==> config.mk <==
export PLATFORM = ihp-sg13g2
export DESIGN_NAME = wb_retire_arbiter
export DESIGN_NICKNAME = d
export VERILOG_FILES = /design/src/rtl/wb_pkg.sv /design/src/rtl/wb_chan_fifo.sv /design/src/rtl/wb_retire_arbiter.sv
export SDC_FILE = /design/constraint.sdc
export NUM_CORES = 2
export LEC_CHECK = 0
export BUFFER_PORTS_ARGS = -buffer_cell sg13g2_buf_2
export CAP_MARGIN = 20
export CORE_UTILIZATION = 57
export DETAILED_ROUTE_END_ITERATION = 7
export PLACE_DENSITY = 0.84
export SLEW_MARGIN = 40
export SYNTH_ARGS = -nofsm -noshare
export SYNTH_HDL_FRONTEND = slang
export SYNTH_SLANG_ARGS = --single-unit
==> constraint.sdc <==
create_clock -name clk -period 3 [get_ports clk]
set_clock_uncertainty 0.15 [all_clocks]
set_input_delay 0 -clock clk [delete_from_list [all_inputs] [get_ports clk]]
set_output_delay 0 -clock clk [all_outputs]
set_load 0.05 [all_outputs]
==> src/rtl/wb_pkg.sv <==
// wb_pkg: shared types and helpers for the write-back/retire stage
package wb_pkg;
  typedef enum logic [1:0] {
    K_NOWRITE = 2'b00,
    K_DATA    = 2'b01,
    K_LINK    = 2'b10,
    K_ECALL   = 2'b11
  } wb_kind_e;
  typedef enum logic [1:0] {S_RUN, S_ECALL_REQ, S_ECALL_WR} wb_state_e;
  localparam int WB_XLEN = 64;
  // Canonical entry layout; FIFOs store the same field order as a flat vector
  typedef struct packed {
    wb_kind_e            kind;
    logic [WB_XLEN-1:0]  pc;
    logic [WB_XLEN-1:0]  data;
    logic [4:0]          dest;
  } wb_entry_t;
  function automatic logic kind_writes(wb_kind_e k, logic [4:0] dest);
    return (k == K_DATA || k == K_LINK) && dest != 5'd0;
  endfunction
endpackage

==> src/rtl/wb_chan_fifo.sv <==
// wb_chan_fifo: per-channel result FIFO with wrap-bit pointers and synchronous flush
module wb_chan_fifo #(
  parameter int XLEN  = 64,
  parameter int DEPTH = 4
) (
  input  logic              clk,
  input  logic              reset,
  input  logic              push,
  input  logic              pop,
  input  logic              flush,
  input  logic [2*XLEN+6:0] din,
  output logic [2*XLEN+6:0] dout,
  output logic              full,
  output logic              empty
);
  localparam int AW = $clog2(DEPTH);
  logic [AW:0]       r_wp, r_rp;
  logic [2*XLEN+6:0] r_mem [DEPTH];
  logic              w_push, w_pop;
  assign empty  = r_wp == r_rp;
  assign full   = (r_wp[AW] != r_rp[AW]) && (r_wp[AW-1:0] == r_rp[AW-1:0]);
  assign dout   = r_mem[r_rp[AW-1:0]];
  assign w_push = push && !full && !flush;
  assign w_pop  = pop && !empty && !flush;
  always_ff @(posedge clk or negedge reset) begin
    if (!reset) begin
      r_wp <= '0;
      r_rp <= '0;
    end else if (flush) begin
      r_wp <= '0;
      r_rp <= '0;
    end else begin
      if (w_push) r_wp <= r_wp + 1'b1;
      if (w_pop)  r_rp <= r_rp + 1'b1;
    end
  end
  always_ff @(posedge clk) begin
    if (w_push) r_mem[r_wp[AW-1:0]] <= din;
  end
endmodule

==> src/rtl/wb_retire_arbiter.sv <==
// wb_retire_arbiter: round-robin retire of per-channel results onto one RF write port, with ECALL handshake
module wb_retire_arbiter
  import wb_pkg::*;
#(
  parameter int XLEN             = 64,
  parameter int NUM_CH           = 3,
  parameter int DEPTH            = 4,
  parameter int ECALL_MIN_CYCLES = 4,
  localparam int CW = (NUM_CH > 1) ? $clog2(NUM_CH) : 1
) (
  input  logic                   clk,
  input  logic                   reset,
  input  logic [NUM_CH-1:0]      in_valid,
  output logic [NUM_CH-1:0]      in_ready,
  input  logic [NUM_CH*5-1:0]    in_dest,
  input  logic [NUM_CH*XLEN-1:0] in_data,
  input  logic [NUM_CH*XLEN-1:0] in_pc,
  input  logic [NUM_CH*2-1:0]    in_kind,
  input  logic                   flush,
  output logic                   rf_wen,
  output logic [4:0]             rf_waddr,
  output logic [XLEN-1:0]        rf_wdata,
  output logic                   retire_valid,
  output logic [XLEN-1:0]        retire_pc,
  output logic [CW-1:0]          retire_ch,
  output logic                   ecall_req,
  output logic [XLEN-1:0]        ecall_pc,
  input  logic                   ecall_ack,
  input  logic [XLEN-1:0]        ecall_result,
  output logic                   busy
);
  localparam int W  = 2*XLEN+7;
  localparam int KW = $clog2(ECALL_MIN_CYCLES+1);
  logic [W-1:0]      w_dout [NUM_CH];
  logic [NUM_CH-1:0] w_empty, w_full, w_pop;
  logic [W-1:0]      w_head;
  wb_kind_e          w_kind;
  logic [4:0]        w_hdest;
  logic [XLEN-1:0]   w_hdata, w_hpc;
  wb_state_e         r_state, w_state;
  logic [CW-1:0]     r_last, w_gnt, r_ec_ch, w_ec_ch, r_rch, w_rch;
  logic              w_gnt_valid, w_pop_en;
  logic [KW-1:0]     r_cnt, w_cnt;
  logic [4:0]        r_ec_dest, w_ec_dest, r_waddr, w_waddr;
  logic [XLEN-1:0]   r_ec_pc, w_ec_pc, r_wdata, w_wdata, r_rpc, w_rpc;
  logic              r_wen, w_wen, r_valid, w_valid;
  genvar g;
  for (g = 0; g < NUM_CH; g++) begin : g_ch
    wb_chan_fifo #(.XLEN(XLEN), .DEPTH(DEPTH)) u_fifo (
      .clk   (clk),
      .reset (reset),
      .push  (in_valid[g]),
      .pop   (w_pop[g]),
      .flush (flush),
      .din   ({in_kind[g*2 +: 2], in_pc[g*XLEN +: XLEN], in_data[g*XLEN +: XLEN], in_dest[g*5 +: 5]}),
      .dout  (w_dout[g]),
      .full  (w_full[g]),
      .empty (w_empty[g])
    );
    assign w_pop[g] = w_pop_en && (w_gnt == CW'(g));
  end
  // Walk downward so the channel nearest after r_last is the one left standing
  always_comb begin
    w_gnt_valid = 1'b0;
    w_gnt       = '0;
    for (int i = NUM_CH; i >= 1; i--) begin
      if (!w_empty[(int'(r_last) + i) % NUM_CH]) begin
        w_gnt_valid = 1'b1;
        w_gnt       = CW'((int'(r_last) + i) % NUM_CH);
      end
    end
  end
  assign w_head  = w_dout[w_gnt];
  assign w_kind  = wb_kind_e'(w_head[W-1:W-2]);
  assign w_hpc   = w_head[2*XLEN+4:XLEN+5];
  assign w_hdata = w_head[XLEN+4:5];
  assign w_hdest = w_head[4:0];
  always_comb begin
    w_state   = r_state;
    w_cnt     = r_cnt;
    w_ec_dest = r_ec_dest;
    w_ec_pc   = r_ec_pc;
    w_ec_ch   = r_ec_ch;
    w_wen     = 1'b0;
    w_valid   = 1'b0;
    w_waddr   = r_waddr;
    w_wdata   = r_wdata;
    w_rpc     = r_rpc;
    w_rch     = r_rch;
    w_pop_en  = (r_state == S_RUN) && w_gnt_valid && !flush;
    case (r_state)
      S_RUN: begin
        if (w_pop_en && w_kind == K_ECALL) begin
          w_state   = S_ECALL_REQ;
          w_cnt     = KW'(1);
          w_ec_dest = w_hdest;
          w_ec_pc   = w_hpc;
          w_ec_ch   = w_gnt;
        end else if (w_pop_en) begin
          w_valid = 1'b1;
          w_wen   = kind_writes(w_kind, w_hdest);
          w_waddr = w_hdest;
          w_wdata = (w_kind == K_LINK) ? w_hpc + XLEN'(4) : w_hdata;
          w_rpc   = w_hpc;
          w_rch   = w_gnt;
        end
      end
      S_ECALL_REQ: begin
        if (r_cnt < KW'(ECALL_MIN_CYCLES)) begin
          w_cnt = r_cnt + 1'b1;
        end else if (ecall_ack) begin
          w_state = S_ECALL_WR;
          w_valid = 1'b1;
          w_wen   = r_ec_dest != 5'd0;
          w_waddr = r_ec_dest;
          w_wdata = ecall_result;
          w_rpc   = r_ec_pc;
          w_rch   = r_ec_ch;
        end
      end
      default: begin
        w_state = S_RUN;
        w_cnt   = '0;
      end
    endcase
  end
  always_ff @(posedge clk or negedge reset) begin
    if (!reset) begin
      r_state   <= S_RUN;
      r_cnt     <= '0;
      r_last    <= '0;
      r_ec_dest <= '0;
      r_ec_pc   <= '0;
      r_ec_ch   <= '0;
      r_wen     <= 1'b0;
      r_valid   <= 1'b0;
      r_waddr   <= '0;
      r_wdata   <= '0;
      r_rpc     <= '0;
      r_rch     <= '0;
    end else begin
      r_state   <= w_state;
      r_cnt     <= w_cnt;
      r_ec_dest <= w_ec_dest;
      r_ec_pc   <= w_ec_pc;
      r_ec_ch   <= w_ec_ch;
      r_wen     <= w_wen;
      r_valid   <= w_valid;
      r_waddr   <= w_waddr;
      r_wdata   <= w_wdata;
      r_rpc     <= w_rpc;
      r_rch     <= w_rch;
      if (w_pop_en) r_last <= w_gnt;
    end
  end
  assign in_ready     = ~w_full;
  assign rf_wen       = r_wen;
  assign rf_waddr     = r_waddr;
  assign rf_wdata     = r_wdata;
  assign retire_valid = r_valid;
  assign retire_pc    = r_rpc;
  assign retire_ch    = r_rch;
  assign ecall_req    = r_state == S_ECALL_REQ;
  assign ecall_pc     = r_ec_pc;
  assign busy         = !(&w_empty) || (r_state != S_RUN);
endmodule

=== Word-level counts from Yosys, hierarchy flattened ===
Memory sizes are Yosys's and may differ from the RTL's.
Cells that the tools add are included.

* Register bits: 233
* RAM bits: 1620
* Input port bits: 476
* Output and inout bits: 206
* Word-level logic and storage cells: 186
* Memories kept: 3

{| class="wikitable"
|+ Memories
! name !! depth !! bits a word !! rd ports !! clocked after memory_dff !! write ports !! RTL line !! RTL
|-
| g_ch[0].u_fifo.r_mem || 4 || 135 || 1 || 0 || 1 || wb_chan_fifo.sv:18 || <nowiki>logic [2*XLEN+6:0] r_mem [DEPTH];</nowiki>
|-
| g_ch[1].u_fifo.r_mem || 4 || 135 || 1 || 0 || 1 || wb_chan_fifo.sv:18 ||
|-
| g_ch[2].u_fifo.r_mem || 4 || 135 || 1 || 0 || 1 || wb_chan_fifo.sv:18 ||
|}

* $add $sub $neg: 11
* Div/mod/pow operators: 3
* Order comparisons: 5
* Eq/ne operators: 21
* Multiplexer cells: 74
* Bitwise gates (word level): 2
* Reduce and logical (&&, ||, !) cells: 49

{| class="wikitable"
|+ Operators by type and width
! kind !! count
|-
| two-way mux 64 bit || 9
|-
| binary-select mux 135 bit (select 2 bit) || 1
|-
| two-way mux 135 bit || 2
|-
| case mux 64 bit (2 select lines) || 2
|-
| < comparator 32 x 4 -> 1 bit, second input constant || 3
|-
| modulo 32 x 3 -> 32 bit, second input constant || 3
|-
| adder 64 x 3 -> 64 bit, second input constant || 1
|-
| two-way mux 3 bit || 14
|-
| two-way mux 1 bit || 23
|-
| logical AND 1 bit || 22
|-
| adder 3 x 1 -> 3 bit, second input constant || 7
|-
| two-way mux 2 bit || 10
|-
| two-way mux 5 bit || 4
|-
| nonzero test 2 bit || 8
|-
| case mux 5 bit (2 select lines) || 1
|-
| nonzero test 5 bit || 2
|-
| equality test 3 bit || 3
|-
| zero test 1 bit || 8
|-
| case mux 2 bit (2 select lines) || 2
|-
| adder 2 x 2 -> 3 bit, second input constant || 2
|-
| binary-select mux 1 bit (select 2 bit) || 3
|-
| equality test 2 x 1 -> 1 bit, second input constant || 3
|-
| equality test 2 bit || 3
|-
| equality test 2 bit, second input constant || 3
|-
| 15 further kinds || 26
|}

=== Logic depth before layout (Yosys ltp) ===
* Depth in word-level cells: 18
* Depth in mapped cells: 20
* Gate-level depth less buffers: 11

=== By module ===
Synthesis repeated with hierarchy kept, for this count alone.

* Cells, all modules: 6036
* Area total of the unflattened synthesis: 158236.4 µm²

{| class="wikitable"
|+ By module, submodules not included
! module !! times used !! cells an instance !! area an instance (µm²) !! seq. area each (µm²)
|-
| wb_chan_fifo (g_ch[0].u_fifo ...) || 2 || 1371 || 43977.4 || 26747.9
|-
| wb_chan_fifo (g_ch[2].u_fifo) || 1 || 1371 || 43966.5 || 26747.9
|-
| wb_retire_arbiter || 1 || 1923 || 26315.0 || 10532.6
|}

=== Least setup slack after synthesis ===
OpenSTA, ideal clock, no wires.

* Path kind: register to register
* From: reg g_ch[1].u_fifo.r_rp[0]
* To: reg r_wdata[38], in the netlist rf_wdata[38]
* Setup time: 0.123 ns
* Data arrival time: 2.388 ns
* Required time: 2.727 ns
* Setup slack: 0.339 ns
* Cell stages (with the launch flop): 15
* Path buffers: 7
* Period minus slack after synthesis: 2.661 ns
* Cell sequence: dfrbpq_1 > buf_16 > buf_4 > buf_4 > buf_2 > buf_4 > buf_2 > buf_1 > mux4_1 > mux2_1 > mux2_1 > a22oi_1 > nand2_1 > o21ai_1 > o21ai_1

* Cells in the longest elaborated chain, start to end: 16
* Elaborated cells on any way between the ends: 34
* Classes of those cells: 1 x add/sub; 5 x eq/ne; 22 x mux; 1 x bitwise; 4 x reduce/logical; 1 x memory

{| class="wikitable"
|+ Ends and longest elaborated chain
! item !! RTL line !! RTL
|-
| from (decl) || wb_chan_fifo.sv:17 || <nowiki>logic [AW:0] r_wp, r_rp;</nowiki>
|-
| from (signal assigned) || wb_chan_fifo.sv:34 || <nowiki>if (w_pop) r_rp <= r_rp + 1'b1;</nowiki>
|-
| equality test 3 bit || wb_chan_fifo.sv:20 || <nowiki>assign empty = r_wp == r_rp;</nowiki>
|-
| binary-select mux 1 bit (select 2 bit) || wb_retire_arbiter.sv:67 || <nowiki>if (!w_empty[(int'(r_last) + i) % NUM_CH]) begin</nowiki>
|-
| two-way mux 1 bit (not written as such) (2 in a row) || wb_retire_arbiter.sv:67 ||
|-
| two-way mux 2 bit (3 in a row) || wb_retire_arbiter.sv:67 ||
|-
| NOT 2 -> 3 bit (not written as such) || wb_retire_arbiter.sv:73 || <nowiki>assign w_head = w_dout[w_gnt];</nowiki>
|-
| binary-select mux 135 bit (select 2 bit) || wb_retire_arbiter.sv:73 ||
|-
| two-way mux 135 bit (not written as such) (2 in a row) || wb_retire_arbiter.sv:73 ||
|-
| adder 64 x 3 -> 64 bit / equality test 2 bit (equally long branches) || wb_retire_arbiter.sv:103 || <nowiki>w_wdata = (w_kind == K_LINK) ? w_hpc + XLEN'(4) : w_hdata;</nowiki>
|-
| two-way mux 64 bit || wb_retire_arbiter.sv:103 ||
|-
| two-way mux 64 bit || wb_retire_arbiter.sv:99 || <nowiki>end else if (w_pop_en) begin</nowiki>
|-
| two-way mux 64 bit || wb_retire_arbiter.sv:93 || <nowiki>if (w_pop_en && w_kind == K_ECALL) begin</nowiki>
|-
| case mux 64 bit (2 select lines) || wb_retire_arbiter.sv:91 || <nowiki>case (r_state)</nowiki>
|-
| to (signal assigned) || wb_retire_arbiter.sv:150 || <nowiki>r_wdata <= w_wdata;</nowiki>
|-
| to (decl) || wb_retire_arbiter.sv:45 || <nowiki>logic [XLEN-1:0] r_ec_pc, w_ec_pc, r_wdata, w_wdata, r_rpc, w_rpc;</nowiki>
|}

Several ways; a longest one is shown, not always the timed one. The select of a mux whose other input is x is not followed.
A chain may end at the register's enable or synchronous reset.

=== Final worst setup path ===
* From: reg g_ch[0].u_fifo.r_rp[2]
* To: reg r_wdata[38], in the netlist rf_wdata[38]

* Cells in the longest elaborated chain, start to end: 16
* Elaborated cells on any way between the ends: 33
* Classes of those cells: 1 x add/sub; 5 x eq/ne; 22 x mux; 1 x bitwise; 4 x reduce/logical

{| class="wikitable"
|+ Ends and longest elaborated chain
! item !! RTL line
|-
| from (decl) || wb_chan_fifo.sv:17
|-
| from (signal assigned) || wb_chan_fifo.sv:34
|-
| equality test 3 bit * || wb_chan_fifo.sv:20
|-
| binary-select mux 1 bit (select 2 bit) || wb_retire_arbiter.sv:67
|-
| two-way mux 1 bit (not written as such) (2 in a row) || wb_retire_arbiter.sv:67
|-
| two-way mux 2 bit (3 in a row) || wb_retire_arbiter.sv:67
|-
| NOT 2 -> 3 bit (not written as such) || wb_retire_arbiter.sv:73
|-
| binary-select mux 135 bit (select 2 bit) || wb_retire_arbiter.sv:73
|-
| two-way mux 135 bit (not written as such) (2 in a row) || wb_retire_arbiter.sv:73
|-
| adder 64 x 3 -> 64 bit / equality test 2 bit (equally long branches) || wb_retire_arbiter.sv:103
|-
| two-way mux 64 bit || wb_retire_arbiter.sv:103
|-
| two-way mux 64 bit || wb_retire_arbiter.sv:99
|-
| two-way mux 64 bit || wb_retire_arbiter.sv:93
|-
| case mux 64 bit (2 select lines) || wb_retire_arbiter.sv:91
|}

Every way passes the cells marked *; elsewhere a longest branch is shown, timed or not. The select of a mux whose other input is x is not followed.

==> results.sh <==
export IMPL_finalNetCount=10700
export IMPL_p_int_w=0.0756
export IMPL_slew_viol_final=0
export IMPL_holdPathStages=3
export IMPL_ys_seq_area_share_pct=57.5
export IMPL_p_sw_share_pct=29.7
export IMPL_initial_core_util_pct=57.6
export IMPL_crit_type="reg2reg"
export IMPL_grt_pass1_wl_um=637000
export IMPL_start_kind="register"
export IMPL_taps=0
export IMPL_core_sq_um=274000
export IMPL_clock_sinks=1853
export IMPL_combPwrFrac_pct=31.6
export IMPL_fillers=8833
export IMPL_multi_input_area_sq_um=61300
export IMPL_grt_max_degree=17
export IMPL_violations="fanout limit, setup timing"
export IMPL_grt_pass1_vias=70400
export IMPL_metal3_usage_pct=26.8
export IMPL_rows=138
export IMPL_dp_slack_ns=-0.148
export IMPL_seq_area_sq_um=90800
export IMPL_status="complete, but fails checks"
export IMPL_clkTransAtPathRegs_ns=0.03
export IMPL_placement_io_buffers=681
export IMPL_slew_headroom_pct=65.4
export IMPL_tightest_slew_ns=0.868
export IMPL_dr_total_vias=70300
export IMPL_synth_avg_cell_area_sq_um=25.6
export IMPL_stdcell_area_sq_um=211000
export IMPL_arrival_ns=3.39
export IMPL_rsz0062_at_grt="true"
export IMPL_tritoncts="built"
export IMPL_hold_violations=0
export IMPL_wl_per_cell_um=45.0
export IMPL_gr_total_overflow=0
export IMPL_area_growth_pct=33.5
export IMPL_max_cap_violations=0
export IMPL_crit_path_max_fanout=8
export IMPL_vias_per_cell=6.86
export IMPL_powerDensity_nw_per_um2=510
export IMPL_firstDrtPassIters=6
export IMPL_synthFlopType="dfrbpq_1"
export IMPL_dieHeight_um=561
export IMPL_routed_wl_um=462000
export IMPL_cts_path_max_buffers=4
export IMPL_syn_inst=6165
export IMPL_use_metal4_pct=2.91
export IMPL_antenna_left=0
export IMPL_p_clk_share_pct=23.0
export IMPL_place_area_sq_um=179000
export IMPL_seq_power_share_pct=45.4
export IMPL_chipWidth_um=561
export IMPL_reg2regPathDepth=18
export IMPL_drt_iter0_markers=6768
export IMPL_fin_crit_sh_pct=108
export IMPL_p_leak_nw=6110
export IMPL_place_gp_congestion=0.632
export IMPL_endpoint_kind="register"
export IMPL_setup_viol=43
export IMPL_grt_usage_pct=18.0
export IMPL_ys_warnings_count=1
export IMPL_htreeDepth=6
export IMPL_grt_metal2_usage_pct=42.9
export IMPL_hold_class="in2reg"
export IMPL_p_switching_w=0.0320
export IMPL_root_buffer="buf_16"
export IMPL_cp_required_ns=3.15
export IMPL_ys_seq_elements=1853
export IMPL_antenna_found_initial=16
export IMPL_layout_setup_ws_ns=-0.245
export IMPL_grt_busiest_layer="Metal2"
export IMPL_period_minus_slack_ns=3.25
export IMPL_die_area_sq_um=315000
export IMPL_vdd_drop_max_mv=15.7
export IMPL_ios=682
export IMPL_drv_fanout=1
export IMPL_synthDistinctLibCells=37
export IMPL_hpwlAfterDp_um=313000
export IMPL_fmax_mhz=308
export IMPL_numCtsBuffers=313
export IMPL_synth_area_sq_um=158000
export IMPL_final_layout_size_suffix_gt1_share_pct=13.7
export IMPL_insertion_delay_ns=0.46
export IMPL_drc=0
[state kept, by name, summed over array words and instances, names as in the netlist, 2 cells and up]
register           flops
r_ec_ch                2
retire_ch              2
r_ec_dest              5
g_ch.u_fifo.r_rp       9
rf_wdata              64
r_state                2
rf_waddr               5
r_last                 2
g_ch.u_fifo.r_mem   1620
retire_pc             64
r_cnt                  3
ecall_pc              64
g_ch.u_fifo.r_wp       9
[per-layer routing]
metal	routed length, um	share of wire, %
Metal2	221000	48
Metal3	188000	41
Metal4	43200	9.4
Metal5	9800	2.1
[cells by family after synthesis]
logic type	synth area share, %
muxes	29.7
DFF	57.5
and+or+nand+nor	4.03
buffers and inverters	3.76
AOI/OAI and AO/OA	4.28
xor gates and xnor gates	0.690
other	0.00460
[critical path: stages (launching register included)]
cell      delay [ns]
dfrbpq_1        0.22
xor2_1          0.22
buf_1           0.12
nor3_2          0.05
buf_8           0.09
buf_2           0.12
a21oi_2         0.15
buf_8           0.13
o21ai_1         0.14
a22oi_1         0.17
nand4_1         0.40
buf_4           0.19
nor4_2          0.15
nand4_1         0.15
buf_4           0.14
buf_8           0.10
nor3_1          0.12
xor2_1          0.16
o21ai_1         0.15
[stage by stage]
step | cells | TNS [ns] | hold slack, ns | utilization, % | total power [W]
after CTS | 10200 | 0 | 0.00180 | 76.5 | 0.104
after global routing | 10300 | -4.29 | 0.0123 | 76.9 | 0.110
after detailed placement | 8918 | -1.28 | 0.0444 | 65.4 | 0.0789
final | 10300 | -6.46 | 0.0855 | 76.9 | 0.108
after global placement | 8917 | -1.82 | 0.0414 | 65.4 | 0.0779
after floorplan | 7784 | 0 | -0.0544 | - | 0.0665
[area by class of cell]
cell class | count | area share, %
diodes | 5 | 0.0129
clock buffers | 338 | 7.26
inverters | 117 | 0.305
multi-input cells | 3626 | 29.1
flip-flops and latches | 1853 | 43.1
tie cells | 1620 | 5.58
repair buffers | 2698 | 14.7
[timing repair]
action / CTS / global route
hold buffers: 934 / 2
pin swaps: 2 / 61
resized for setup: 12 / 92
hold endpoints to repair: 1748 / 3
endpoints found under the setup margin: 25 / 56
setup buffers: 1 / 60
[power by group through the flow]
stage	Combinational (W)	Sequential, W	Clock [W]
floorplan	0.0175	0.0489	0
global placement	0.0299	0.0480	0
detailed placement	0.0305	0.0484	0
CTS	0.0316	0.0482	0.0242
global route	0.0352	0.0492	0.0254
finish	0.0340	0.0488	0.0247
[synthesized netlist by cell type, drive strengths merged (10+ instances only)]
cell | n | area share [%]
a21o | 35 | 0.28
a21oi | 207 | 1.2
a221oi | 67 | 0.62
a22oi | 94 | 0.65
and2 | 46 | 0.26
and3 | 29 | 0.23
buf | 568 | 3.4
dfrbpq | 1853 | 58
inv | 117 | 0.41
mux2 | 1737 | 20
mux4 | 404 | 9.8
nand2 | 303 | 1.4
nand2b | 23 | 0.13
nand3 | 67 | 0.39
nand4 | 34 | 0.23
nor2 | 132 | 0.61
nor3 | 39 | 0.24
nor4 | 24 | 0.21
o21ai | 268 | 1.5
or3 | 13 | 0.10
or4 | 10 | 0.092
xnor2 | 45 | 0.41
xor2 | 30 | 0.28
[layout by cell type (no fill, tap or decap), types with 10 or more instances in the layout]
master,count
o21ai_1,268
nand3_1,67
buf_2,905
nor4_1,13
nand2b_1,22
nand2_1,301
a22oi_1,94
mux4_1,404
tiehi,1620
and3_1,27
dfrbpq_1,1847
nand4_1,34
and2_1,46
buf_1,738
mux2_1,1737
nor2_1,128
dlygate4sd3_1,936
buf_8,44
a21o_1,32
or3_1,12
nor4_2,11
xnor2_1,45
a21oi_1,200
buf_4,76
inv_1,116
xor2_1,30
a221oi_1,67
or4_1,10
buf_16,337
nor3_1,31
[final timing paths]
kind	startpoint	to	slack (ns)
max	g_ch[0].u_fifo.r_rp[2]$_DFFE_PN0P_	rf_wdata[38]$_DFFE_PN0P_	-0.25
min	in_pc[188]	g_ch[2].u_fifo.r_mem[3][129]$_DFFE_PP_	0.09
max reg2reg	g_ch[0].u_fifo.r_rp[2]$_DFFE_PN0P_	rf_wdata[38]$_DFFE_PN0P_	-0.25
min reg2reg	rf_wdata[3]$_DFFE_PN0P_	rf_wdata[3]$_DFFE_PN0P_	0.13
max in group asynchronous	reset	retire_pc[25]$_DFFE_PN0P_	1.42
min in group asynchronous	reset	ecall_pc[4]$_DFFE_PN0P_	0.16
Note: power is estimated with default switching activity, not from simulation.
